File: config.mk
export PLATFORM = asap7
export DESIGN_NAME = regfile_wb_arbiter
export DESIGN_NICKNAME = d
export VERILOG_FILES = /design/src/rtl/ooo_pkg.sv /design/src/rtl/rr_arbiter.sv /design/src/rtl/regfile_wb_arbiter.sv
export SDC_FILE = /design/constraint.sdc
export NUM_CORES = 1
export LEC_CHECK = 0
export ABC_CLOCK_PERIOD_IN_PS = 235
export BUFFER_PORTS_ARGS = -buffer_cell BUFx2_ASAP7_75t_R
export CAP_MARGIN = 20
export CORE_MARGIN = 1.5
export CORE_UTILIZATION = 45
export CORNER = BC
export DETAILED_ROUTE_END_ITERATION = 8
export GPL_ROUTABILITY_DRIVEN = 0
export GPL_TIMING_DRIVEN = 1
export PLACE_DENSITY = 0.83
export SYNTH_ARGS = -nofsm -noshare
export SYNTH_HDL_FRONTEND = slang
export SYNTH_SLANG_ARGS = --single-unit
export TNS_END_PERCENT = 5
File: constraint.sdc
# times in ps, capacitances in fF
create_clock -name clk -period 235 [get_ports clk]
set_input_delay 11.75 -clock clk [delete_from_list [all_inputs] [get_ports clk]]
set_output_delay 11.75 -clock clk [all_outputs]
set_load 3 [all_outputs]
File: src/rtl/ooo_pkg.sv
// Shared types and widths for the out-of-order core's writeback path.
package ooo_pkg;

  localparam int XLEN       = 32;
  localparam int REG_ADDR_W = 5;

  typedef struct packed {
    logic [REG_ADDR_W-1:0] rd;
    logic [XLEN-1:0]       data;
  } wb_req_t;

endpackage

File: src/rtl/rr_arbiter.sv
// Generic round-robin arbiter: the search starts one past the last winner.
// Shared by writeback, issue-port and CDB arbitration.
module rr_arbiter #(
  parameter int N = 3,
  localparam int IDX_W = (N > 1) ? $clog2(N) : 1
) (
  input  logic             clk,
  input  logic             reset_n,
  input  logic [N-1:0]     req,
  input  logic             advance,
  output logic [N-1:0]     grant,
  output logic [IDX_W-1:0] grant_idx
);

  logic [IDX_W-1:0] rr_ptr;

  // Walk from the farthest candidate to the nearest so the nearest hit wins.
  always_comb begin
    grant     = '0;
    grant_idx = '0;
    for (int k = N; k >= 1; k--) begin
      if (req[(int'(rr_ptr) + k) % N]) begin
        grant                              = '0;
        grant[(int'(rr_ptr) + k) % N]      = 1'b1;
        grant_idx                          = IDX_W'((int'(rr_ptr) + k) % N);
      end
    end
  end

  always_ff @(posedge clk) begin
    if (!reset_n) begin
      rr_ptr <= IDX_W'(N - 1);
    end else if (advance) begin
      rr_ptr <= grant_idx;
    end
  end

endmodule

File: src/rtl/regfile_wb_arbiter.sv
// Shares the register file write port among writeback sources and forwards
// the in-flight write to two read ports. Writes to x0 are acked for free.
module regfile_wb_arbiter
  import ooo_pkg::REG_ADDR_W;
#(
  parameter int NUM_REQ = 3,
  parameter int XLEN    = ooo_pkg::XLEN
) (
  input  logic                          clk,
  input  logic                          reset_n,
  input  logic [NUM_REQ-1:0]            req_valid,
  input  logic [NUM_REQ*REG_ADDR_W-1:0] req_rd,
  input  logic [NUM_REQ*XLEN-1:0]       req_data,
  output logic [NUM_REQ-1:0]            req_ready,
  output logic                          reg_write,
  output logic [REG_ADDR_W-1:0]         rd,
  output logic [XLEN-1:0]               reg_write_data,
  input  logic [REG_ADDR_W-1:0]         fwd_rs1,
  input  logic [REG_ADDR_W-1:0]         fwd_rs2,
  output logic                          fwd_rs1_hit,
  output logic                          fwd_rs2_hit,
  output logic [XLEN-1:0]               fwd_rs1_data,
  output logic [XLEN-1:0]               fwd_rs2_data
);

  localparam int IDX_W = (NUM_REQ > 1) ? $clog2(NUM_REQ) : 1;

  logic [NUM_REQ-1:0]    live_req;
  logic [NUM_REQ-1:0]    null_req;
  logic [NUM_REQ-1:0]    live_grant;
  logic [IDX_W-1:0]      grant_idx;
  logic                  any_live;
  logic [REG_ADDR_W-1:0] sel_rd;
  logic [XLEN-1:0]       sel_data;

  always_comb begin
    live_req = '0;
    null_req = '0;
    for (int i = 0; i < NUM_REQ; i++) begin
      live_req[i] = req_valid[i] && (req_rd[i*REG_ADDR_W +: REG_ADDR_W] != '0);
      null_req[i] = req_valid[i] && (req_rd[i*REG_ADDR_W +: REG_ADDR_W] == '0);
    end
  end

  assign any_live = |live_req;

  rr_arbiter #(.N(NUM_REQ)) u_rr_arbiter (
    .clk       (clk),
    .reset_n   (reset_n),
    .req       (live_req),
    .advance   (any_live),
    .grant     (live_grant),
    .grant_idx (grant_idx)
  );

  // x0 writes never touch the port, so they are acked alongside the winner.
  assign req_ready = null_req | live_grant;

  always_comb begin
    sel_rd   = '0;
    sel_data = '0;
    for (int i = 0; i < NUM_REQ; i++) begin
      if (grant_idx == IDX_W'(i)) begin
        sel_rd   = req_rd[i*REG_ADDR_W +: REG_ADDR_W];
        sel_data = req_data[i*XLEN +: XLEN];
      end
    end
  end

  always_ff @(posedge clk) begin
    if (!reset_n) begin
      reg_write      <= 1'b0;
      rd             <= '0;
      reg_write_data <= '0;
    end else begin
      reg_write <= any_live;
      if (any_live) begin
        rd             <= sel_rd;
        reg_write_data <= sel_data;
      end
    end
  end

  // Covers the cycle before the register file holds the value.
  assign fwd_rs1_hit  = reg_write && (fwd_rs1 == rd) && (fwd_rs1 != '0);
  assign fwd_rs2_hit  = reg_write && (fwd_rs2 == rd) && (fwd_rs2 != '0);
  assign fwd_rs1_data = reg_write_data;
  assign fwd_rs2_data = reg_write_data;

endmodule

==> results.md, run 1 <==
- Maximum number of pins on one net before global-route repair: 30
- Total Negative Setup Slacks: 0 ps
- Count of final hold-check violations: 0
- Layout overhead on the synthesized area: 42.35%
- Ant diodes: 0
- Worst hold-check slack: slightly below 0.5 ps
- Tightest Hold Check Type: in -> reg
- RSZ-0062 raised after global routing: no
- Final period util: approximately 97%
- Synth top cells by count: BUFx2_ASAP7_75t_R, INVx1_ASAP7_75t_R, DFFHQNx1_ASAP7_75t_R
- Vertical extent of the die: 13.19 um
- Count of TritonRoute iterations in the first routing pass: 4
- Via count of the first global-routing pass: 4,648
- Power density cells: 14,170 nW/um2
- Fraction of registers with async set/reset: 0%
- Capturing element type of the critical path: output pin
- IO buf count: between 200 and 250
- Die span in x: 13.19 um
- Count of max-cap constraint violations: 0
- Crit path max fanout: 21
- Routed WL per cell: 2.156 um
- Final min period: between 200 and 250 ps
- Clock insertion delay at the later pin of the skew report: 40 ps
- Setup WS pre-CTS: 13.91 ps
- Syn. warnings: 1
- Syn Nets: approximately 530
- Clock root buffer: BUFx2_ASAP7_75t_R
- Clock transition at the registers of the reported paths: roughly 31 ps
- Logic gate share of total power: 50.8%
- Slew of the pin with the lowest slew margin: 75.56 ps
- Grt ovf: 0
- Routed Antenna Nets: 0
- Headroom to the max-slew limit: 76.39%
- Data required time of the critical path: 223 ps
- Data arrival time of the critical path: 217 ps
- Library cell occupying the most area in the post-synthesis netlist: DFFHQNx1_ASAP7_75t_R
- Cell-internal power: slightly above 0.6 mW
- Launching element type of the critical path: register
- DRT M2 WL: 500 um
- Power spent charging and discharging nets: 0.3377 mW
- Slew Viols, Final: 0
- Effective utilization at floorplan: 46.06%
- First-pass GRT wire length: around 2.3 mm
- Maximum clock frequency: 4377 MHz
- Switching Fraction: 35.85%
- Largest family of logic cells by synthesized area: compound AO/OA/AOI/OAI gates
- Flops & latches, synth: 40
- Fillers: 519
- Vias/cell: 6.710
- Sequential fraction of the synthesis area: about a quarter
- Wire length on M4: roughly 220 um
- Clock tree from TritonCTS: built
- Post-detailed-routing wire length: 1.548 mm
- Net count of the finished layout: 769
- Std cell rows: 37
- Area fraction in compound gates after synthesis: 33.86%
- Synthesized-area fraction occupied by and/or/nand/nor cells: 18.54%
- Synth unique cells: 35
- Number of setup violations in the final report: 0
- Synth top area share: 24.97%
- Post-route clock skew: roughly 2.9 ps
- Average cell area after synthesis: 0.1151 um2
- Core Region: 101.4 um2
- H-tree depth: 2
- Total power draw: about 0.94 mW
- Peak supply drop: a little under 5 mV
- Biggest area contributors in the synthesized netlist: DFFHQNx1_ASAP7_75t_R, BUFx2_ASAP7_75t_R, AO32x1_ASAP7_75t_R, INVx1_ASAP7_75t_R, OA21x2_ASAP7_75t_R
- Flip-flop cell with the highest count after synthesis: DFFHQNx1_ASAP7_75t_R
- Max Root-Sink Buffers: 2
- Total number of vias: 4,818
- Reported leakage power: ~40 nW
- Global-route usage over all layers: 10.18%
- Half-perimeter wire length of the detailed placement result: around 1.2 mm
- Setup slack after layout: 6.547 ps
- Status: completed
- Number of remaining DRC errors: 0
- Adder and majority gate portion of the synthesized area: 0%
- Total clock sinks: 40
- Mapped cell area: about 47 um2
- TritonCTS Buffers: 5
- First-iteration detailed-routing DRC count: 64
- Top layer used by detailed routing: M5
- Leading cell type by number of instances after synthesis: BUFx2_ASAP7_75t_R
- Cell count after synthesis: a little over 400
- Final std cells w/o fill: a little over 700
- XOR/XNOR Fraction of Synth Area: 2.403%
- Fraction of final layout cells sized beyond drive strength 1: between 70% and 80%
- Clock group share of total power: 16.7%
- Sequential fraction of design power: 32.5%
- Class of the most critical setup path: reg -> out
- Number of cells after detailed placement: between 600 and 700
- Detailed-routed wire length on M3: 698 um
- Top-level I/O count: 233
- Total Die Area: 173.9 um2
power groups by stage:
| stage | logic (mW) | registers, mW | clock network, mW |
|---|---|---|---|
| global route | 0.498 | 0.308 | 0.165 |
| detailed placement | 0.438 | 0.315 | 0 |
| floorplan | 0.332 | 0.315 | 0 |
| CTS | 0.471 | 0.306 | 0.158 |
| finish | 0.479 | 0.307 | 0.157 |
| global placement | 0.434 | 0.315 | 0 |
cell families after synthesis:
kind of cell    count (synthesis)
buf+inv                       149
flops                          40
compound gates                120
simple gates                   90
xor+xnor                        7
path summary, 6_finish.rpt:
| check | startpoint | endpoint | slack (ps) | cells after the start |
|---|---|---|---|---|
| max | u_rr_arbiter.rr_ptr[0] | req_ready[1] | 7 | 6 |
| min reg2reg | fwd_rs1_data[19] | fwd_rs1_data[19] | 49 | 2 |
| min | req_data[83] | fwd_rs1_data[19] | 0.5 | 3 |
| max reg2reg | u_rr_arbiter.rr_ptr[0] | fwd_rs1_data[9] | 26 | 7 |
metal layers:
metal / vias to the layer above / track usage (%)
M1: 1851 / -
M2: 2377 / 20.17
M3: 455 / 19.95
M4: 135 / 4.861
M5: 0 / 4.926
M6: 0 / 0
M7: - / 0
per-stage QoR:
stage	util (%)	instance area (um2)
floorplan	-	46.71
global placement	59.13	59.97
detailed placement	59.13	59.97
CTS	64.43	65.35
global route	65.57	66.50
finish	65.57	66.50
worst max-delay path, cell delays in order (launching register included):
cell	delay [ps]
DFFHQNx2_ASAP7_75t_R	58
INVx2_ASAP7_75t_R	19
AND2x2_ASAP7_75t_R	17
AOI211x1_ASAP7_75t_R	18
BUFx6f_ASAP7_75t_R	22
AO21x1_ASAP7_75t_R	19
BUFx2_ASAP7_75t_R	17
cell usage in the layout (no fill, tap or decap), drive strengths merged, types with 3 or more instances in the layout:
| cell type | n |
|---|---|
| AND2 | 17 |
| AO22 | 13 |
| XNOR2 | 7 |
| DFFHQN | 40 |
| NOR2 | 10 |
| OA21 | 24 |
| AO32 | 30 |
| INV | 61 |
| NAND2 | 4 |
| OR3 | 11 |
| OA211 | 13 |
| AO21 | 7 |
| AND3 | 14 |
| BUF | 326 |
| AO222 | 6 |
| OA31 | 10 |
| OR2 | 19 |
| AND4 | 5 |
| AOI22 | 9 |
| OR5 | 6 |
| OR4 | 3 |
flip-flops by register name, summed over array words and instances, names as in the netlist:
| register | flops |
|---|---|
| reg_write | 1 |
| rd | 5 |
| u_rr_arbiter.rr_ptr | 2 |
| fwd_rs1_data | 32 |
area by class of cell:
| type | count | area [um2] | share of cell area, % |
|---|---|---|---|
| clock buffer | 7 | 0.6707 | 1.009 |
| clock inverter | 1 | 0.07290 | 0.1096 |
| inverter | 60 | 2.668 | 4.012 |
| multi-input combinational | 217 | 25.62 | 38.52 |
| sequential | 40 | 11.68 | 17.56 |
| tap | 74 | 2.158 | 3.245 |
| timing repair buffer | 319 | 23.63 | 35.54 |
timing repair:
item,in CTS,in global routing
setup buffers,0,2
gates cloned,0,0
pin swaps,0,0
hold buffers,63,12
hold endpoints to repair,35,10
gates resized for setup,3,5
setup endpoints to repair,1,1
Power figures use the tool's default switching activity.
==> run 2, diff against run 1 <==
ABC_CLOCK_PERIOD_IN_PS = 276   (was 235)
CELL_PAD_IN_SITES_DETAIL_PLACEMENT = 1   (was unset)
CELL_PAD_IN_SITES_GLOBAL_PLACEMENT = 1   (was unset)
CORE_UTILIZATION = 34   (was 45)
PLACE_DENSITY = unset   (was 0.83)
PLACE_DENSITY_LB_ADDON = 0.1   (was unset)
clock period = 276 ps   (was 235 ps; I/O delays follow)
==> run 2 against run 1 <==
Against the previous run:
- first-iteration DRC count grew 25%
- cell area fell by 0.11%
- clock power fell by 13%
- non-clock buffer count fell by 3
- sequential share of layout area about the same
- clock skew decreased by 0.52 ps
- via count up 0.46%
- critical endpoint is now fwd_rs1_data[1]
- largest cell class unchanged
==> results.md, run 2 (synthesized netlist as in run 1, its figures left out) <==
- Total clock sinks: 40 (unchanged)
- Final period util: 86.95%
- Power density cells: 12,100 nW/um2 (-15%)
- Global-route track usage on M4: 4.095% (-0.77 points)
- Max Root-Sink Buffers: 2 (unchanged)
- Vertical extent of the die: 14.72 um (+12%)
- Number of setup violations in the final report: 0 (unchanged)
- Number of buffers and inverters on the critical path: 4 (+1)
- Number of remaining DRC errors: 0 (unchanged)
- Global-route usage over all layers: 9.256% (-0.93 points)
- Peak supply drop: 3.368 mV (-31%)
- Layout overhead on the synthesized area: 42.20%
- Global-route M3 utilization: 17.41% (-2.5 points)
- Count of TritonRoute iterations in the first routing pass: 2 (-2)
- Clock tree from TritonCTS: built
- Grt ovf: 0 (unchanged)
- Reported leakage power: 40.07 nW (-0.79%)
- Post-CTS setup buffer count: 0 (unchanged)
- Ant diodes: 0 (unchanged)
- Final min period: 240.0 ps
- Clock transition at the registers of the reported paths: 18 ps (-13 ps)
- IO buf count: 232 (unchanged)
- Most utilized layer in the global route result: M2
- Count of max-cap constraint violations: 0 (unchanged)
- H-tree depth: 2 (unchanged)
- Vias/cell: 6.685 (-0.38%)
- Top-level I/O count: 233 (unchanged)
- Class of the most critical setup path: reg -> reg
- Setup WS pre-CTS: 38.89 ps (+24.98 ps)
- Status: completed
- Fillers: 1,060 (+100%)
- Headroom to the max-slew limit: 74.63% (-1.8 points)
- Launching element type of the critical path: register
- Routed WL per cell: 2.366 um (+9.7%)
- Maximum clock frequency: approximately 4200 MHz
- Highest-count cells in the layout ignoring fill and taps: BUFx2_ASAP7_75t_R, INVx1_ASAP7_75t_R, DFFHQNx1_ASAP7_75t_R
- RSZ-0062 raised after global routing: no
- Library cell appearing most often on the critical path: BUFx3_ASAP7_75t_R
- Worst hold-check slack: 0.7692 ps (+0.2776 ps)
- Data arrival time of the critical path: 276 ps (+60 ps)
- Tightest Hold Check Type: in -> reg
- Post-route clock skew: 2.361 ps (-0.5200 ps)
- Clock insertion delay at the later pin of the skew report: 44 ps (+4 ps)
- Fraction of final layout cells sized beyond drive strength 1: 69.22% (-0.81 points)
- CP max stage cell: DFFHQNx1_ASAP7_75t_R
- Total number of vias: 4,840 (+0.46%)
- Crit path max fanout: 16 (-24%)
- First-pass GRT wire length: 2.489 mm (+6.2%)
- Total Negative Setup Slacks: 0 ps (unchanged)
- Data required time of the critical path: 313 ps (+89 ps)
- Cell family with most CP delay: buffers and inverters
- Slew Viols, Final: 0 (unchanged)
- Std cell rows: 42 (+14%)
- Via count of the first global-routing pass: 4,824 (+3.8%)
- Total Die Area: 216.7 um2 (+25%)
- First-iteration detailed-routing DRC count: 80 (+25%)
- Capturing element type of the critical path: register
- Slew of the pin with the lowest slew margin: 81.20 ps (+5.635 ps)
- M2 demand-to-capacity share in global routing: 18.42% (-1.7 points)
- Routed Antenna Nets: 0 (unchanged)
- Max FFs per register: 32 (unchanged)
- Core Region: 132.3 um2 (+30%)
- Post-detailed-routing wire length: 1.713 mm (+11%)
- Cells along the critical path: INVx1 -> BUFx3 -> AND4x1 -> OR4x1 -> BUFx3 -> AND3x1 -> OA31x2 -> BUFx2
- Most common cell after layout, fill and taps aside: BUFx2_ASAP7_75t_R
- Effective utilization at floorplan: 35.32% (-11 points)
- Die span in x: 14.72 um (+12%)
- Clock root buffer: BUFx4_ASAP7_75t_R
- TritonCTS Buffers: 5 (unchanged)
- Setup slack after layout: 36.03 ps (+29.48 ps)
- Slowest Stage Delay on Critical Path: 56 ps (-2 ps)
- Count of final hold-check violations: 0 (unchanged)
- Maximum number of pins on one net before global-route repair: 27 (-10%)
- Net count of the finished layout: 766 (-0.39%)
- Half-perimeter wire length of the detailed placement result: 1.330 mm (+11%)
## run 2: power breakdown
group / switching, mW / total [mW] / internal, mW
clock: 0.0760 / 0.137 / 0.0610
sequential: 0.0115 / 0.261 / 0.250
combinational: 0.198 / 0.406 / 0.208
## run 2: worst paths after layout
check / slack, ps / startpoint / depth (start not counted) / end
max: 36 / u_rr_arbiter.rr_ptr[0] / 8 / fwd_rs1_data[1]
min: 0.8 / req_data[39] / 3 / fwd_rs1_data[7]
max reg2reg: 36 / u_rr_arbiter.rr_ptr[0] / 8 / fwd_rs1_data[1]
min reg2reg: 48 / fwd_rs1_data[15] / 2 / fwd_rs1_data[15]
## run 2: final cells by class
class	count	area, um2	area share, %
inverter	60	2.639	3.973
clock buffer	7	0.7436	1.119
sequential	40	11.66	17.56
timing repair buffer	316	23.33	35.12
multi-input combinational	217	25.60	38.54
tap	84	2.449	3.687
## run 2: stage by stage
| stage | instance area (um2) | cells | util [%] | total power, mW |
|---|---|---|---|---|
| 6_report | 66.43 | 724 | 50.22 | 0.8040 |
| 4_1_cts | 66.06 | 719 | 49.94 | 0.8083 |
| 3_3_place_gp | 60.43 | 645 | 45.69 | 0.6433 |
| 5_1_grt | 66.43 | 724 | 50.22 | 0.8324 |
| 3_5_place_dp | 60.43 | 645 | 45.69 | 0.6464 |
| 2_1_floorplan | 46.71 | 406 | - | 0.5505 |
## run 2: what timing repair did
action / CTS / global route
hold buffers: 67 / 5
setup endpoints to repair: 0 / 0
gates resized for setup: 0 / 0
endpoints found under the hold margin: 37 / 5
## run 2: tightest hold or removal path, stage by stage
cell	delay (ps)
BUFx2_ASAP7_75t_R	11
AO32x1_ASAP7_75t_R	14
AO32x1_ASAP7_75t_R	19
## run 2: per-layer routing
metal	part of all wire, %	wire length (um)
M6	0	0
M7	0	0
M4	10	177
M5	11	188
M2	36	609
M3	43	737
==> run 3, diff against run 2 <==
ABC_CLOCK_PERIOD_IN_PS = 310   (was 276)
PLACE_DENSITY = 0.88   (was unset)
PLACE_DENSITY_LB_ADDON = unset   (was 0.1)
clock period = 310 ps   (was 276 ps; I/O delays follow)
==> run 3 against run 2 <==
Against the previous run:
- wire length fell by 0.70%
- total power fell by 13%
- first-iteration DRC count fell by 25%
- largest cell class unchanged
- largest power group unchanged
==> results.md, run 3 (synthesized netlist as in run 1, its figures left out) <==
- Half-perimeter wire length of the detailed placement result: 1.366 mm (+2.7%)
- Total Negative Setup Slacks: 0 ps (unchanged)
- Max Root-Sink Buffers: 2 (unchanged)
- Global-route usage over all layers: 8.954% (-0.30 points)
- Path depth of the worst reg2reg path: 6 (-2)
- Tightest Hold Check Type: in -> reg
- Data required time of the critical path: 295 ps (-18 ps)
- Origin of the critical flop-to-flop path: u_rr_arbiter.rr_ptr[0]
- Number of hold-repair buffers added at the cts stage: 31 (-54%)
- Final period util: between 80 and 90%
- Launching element type of the critical path: register
- Routed WL per cell: 2.487 um (+5.1%)
- Peak supply drop: 2.705 mV (-20%)
- Slew Viols, Final: 0 (unchanged)
- Cell-internal power: 0.4477 mW (-14%)
- Std cell rows: 42 (unchanged)
- Hold_sp: req_data[11]
- First element of the critical path: u_rr_arbiter.rr_ptr[0]
- First-iteration detailed-routing DRC count: 60 (-25%)
- Via count of the first global-routing pass: 4,609 (-4.5%)
- Crit path max fanout: 20 (+4)
- Fraction of final layout cells sized beyond drive strength 1: 67.17% (-2.1 points)
- Top-level I/O count: 233 (unchanged)
- Clock group share of total power: 17.5% (+0.5 points)
- Final min period: 253.9 ps
- Number of cells after detailed placement: 640 (-0.78%)
- Reg2reg end: fwd_rs1_data[17]
- Highest-count cells in the layout ignoring fill and taps: BUFx2_ASAP7_75t_R, INVx1_ASAP7_75t_R, DFFHQNx1_ASAP7_75t_R
- Count of max-cap constraint violations: 0 (unchanged)
- Logic gate share of total power: 49.3% (-1.2 points)
- Core Region: 132.3 um2 (unchanged)
- Layout overhead on the synthesized area: 35.68%
- Slew of the pin with the lowest slew margin: 105.5 ps (+24.29 ps)
- Clock tree from TritonCTS: built
- Data arrival time of the critical path: 238 ps (-38 ps)
- Vias/cell: 6.880 (+2.9%)
- Post-route clock skew: 2.818 ps (+0.4567 ps)
- Hold depth: 3 (unchanged)
- WHS Endpoint: fwd_rs1_data[11]
- Routed Antenna Nets: 0 (unchanged)
- Clock insertion delay at the later pin of the skew report: 43 ps (about the same)
- Resized Gates After CTS: 0 (unchanged)
- Sequential fraction of design power: 33.2% (+0.7 points)
- Count of final hold-check violations: 0 (unchanged)
- Most common cell after layout, fill and taps aside: BUFx2_ASAP7_75t_R
- Total clock sinks: 40 (unchanged)
- Clock root buffer: BUFx4_ASAP7_75t_R
- Net count of the finished layout: 726 (-5.2%)
- Total Die Area: 216.7 um2 (unchanged)
- Power spent charging and discharging nets: 0.2515 mW (-12%)
- Final std cells w/o fill: 684 (-5.5%)
- Clock transition at the registers of the reported paths: 20 ps (+2 ps)
- Worst hold-check slack: 0.1425 ps (-0.6267 ps)
- Grt ovf: 0 (unchanged)
- Class of the most critical setup path: reg -> out
- Max FFs per register: 32 (unchanged)
- Count of TritonRoute iterations in the first routing pass: 4 (+2)
- Power density cells: 11,030 nW/um2 (-8.9%)
- TritonCTS Buffers: 5 (unchanged)
- First-pass GRT wire length: 2.435 mm (-2.2%)
- Setup slack after layout: 56.08 ps (+20.05 ps)
- Ant diodes: 0 (unchanged)
- Post-CTS setup buffer count: 0 (unchanged)
- Switching Fraction: 35.97% (+0.47 points)
- Maximum number of pins on one net before global-route repair: 27 (unchanged)
- Total number of vias: 4,706 (-2.8%)
- Number of remaining DRC errors: 0 (unchanged)
- Vertical extent of the die: 14.72 um (unchanged)
- Worst-case register-to-register setup slack: 61 ps (+25 ps)
- Capturing element type of the critical path: output pin
- IO buf count: 232 (unchanged)
- RSZ-0062 raised after global routing: no
- Headroom to the max-slew limit: 67.03% (-7.6 points)
- Post-detailed-routing wire length: 1.701 mm (-0.70%)
- Setup WS pre-CTS: 58.75 ps (+19.87 ps)
- H-tree depth: 2 (unchanged)
- Maximum clock frequency: 3938 MHz
- Die span in x: 14.72 um (unchanged)
- Reported leakage power: 37.99 nW (-5.2%)
- Status: completed
- Number of setup violations in the final report: 0 (unchanged)
- Effective utilization at floorplan: 35.32% (unchanged)
## run 3: worst max-delay path, stage by stage (launching register included)
cell and delay [ps]:
DFFHQNx1_ASAP7_75t_R 56, INVx1_ASAP7_75t_R 32, AND2x2_ASAP7_75t_R 20, AOI211x1_ASAP7_75t_R 16, BUFx3_ASAP7_75t_R 29, AO21x1_ASAP7_75t_R 21
BUFx2_ASAP7_75t_R 17
## run 3: cell type report
type                            count  area, um2
Sequential cell                    40      11.66
Clock buffer                        7     0.7436
Multi-Input combinational cell    217      25.60
Timing Repair Buffer              276      20.28
Tap cell                           84      2.449
Fill cell                         995      68.89
Inverter                           60      2.639
## run 3: power groups by stage
stage / sequential, mW / clock, mW / combinational, mW
2_1_floorplan: 0.238 / 0 / 0.252
3_3_place_gp: 0.239 / 0 / 0.329
3_5_place_dp: 0.239 / 0 / 0.334
4_1_cts: 0.233 / 0.124 / 0.345
5_1_grt: 0.233 / 0.128 / 0.359
6_report: 0.232 / 0.122 / 0.345
## run 3: how the worst max path moves through the flow
stage,to,slack [ps],depth (start not counted)
after global placement,fwd_rs1_data[25],66,6
after floorplan,fwd_rs1_data[5],90,6
after CTS,req_ready[1],56,6
after global routing,req_ready[1],49,6
after detailed placement,fwd_rs1_data[25],59,6
final,req_ready[1],56,6
## run 3: per-stage QoR
step	util, %	cell area, um2	power [mW]
floorplan	-	46.71	0.4902
global route	47.92	63.38	0.7197
CTS	47.59	62.94	0.7014
detailed placement	45.32	59.94	0.5732
finish	47.92	63.38	0.6992
global placement	45.32	59.94	0.5677
## run 3: per-layer routing
metal	track usage (%)	vias up	wire (um)
M7	0	-	0
M6	0	0	0
M5	4.783	0	165
M4	4.741	145	224
M3	17.30	398	743
M2	17.24	2399	567
M1	-	1764	-
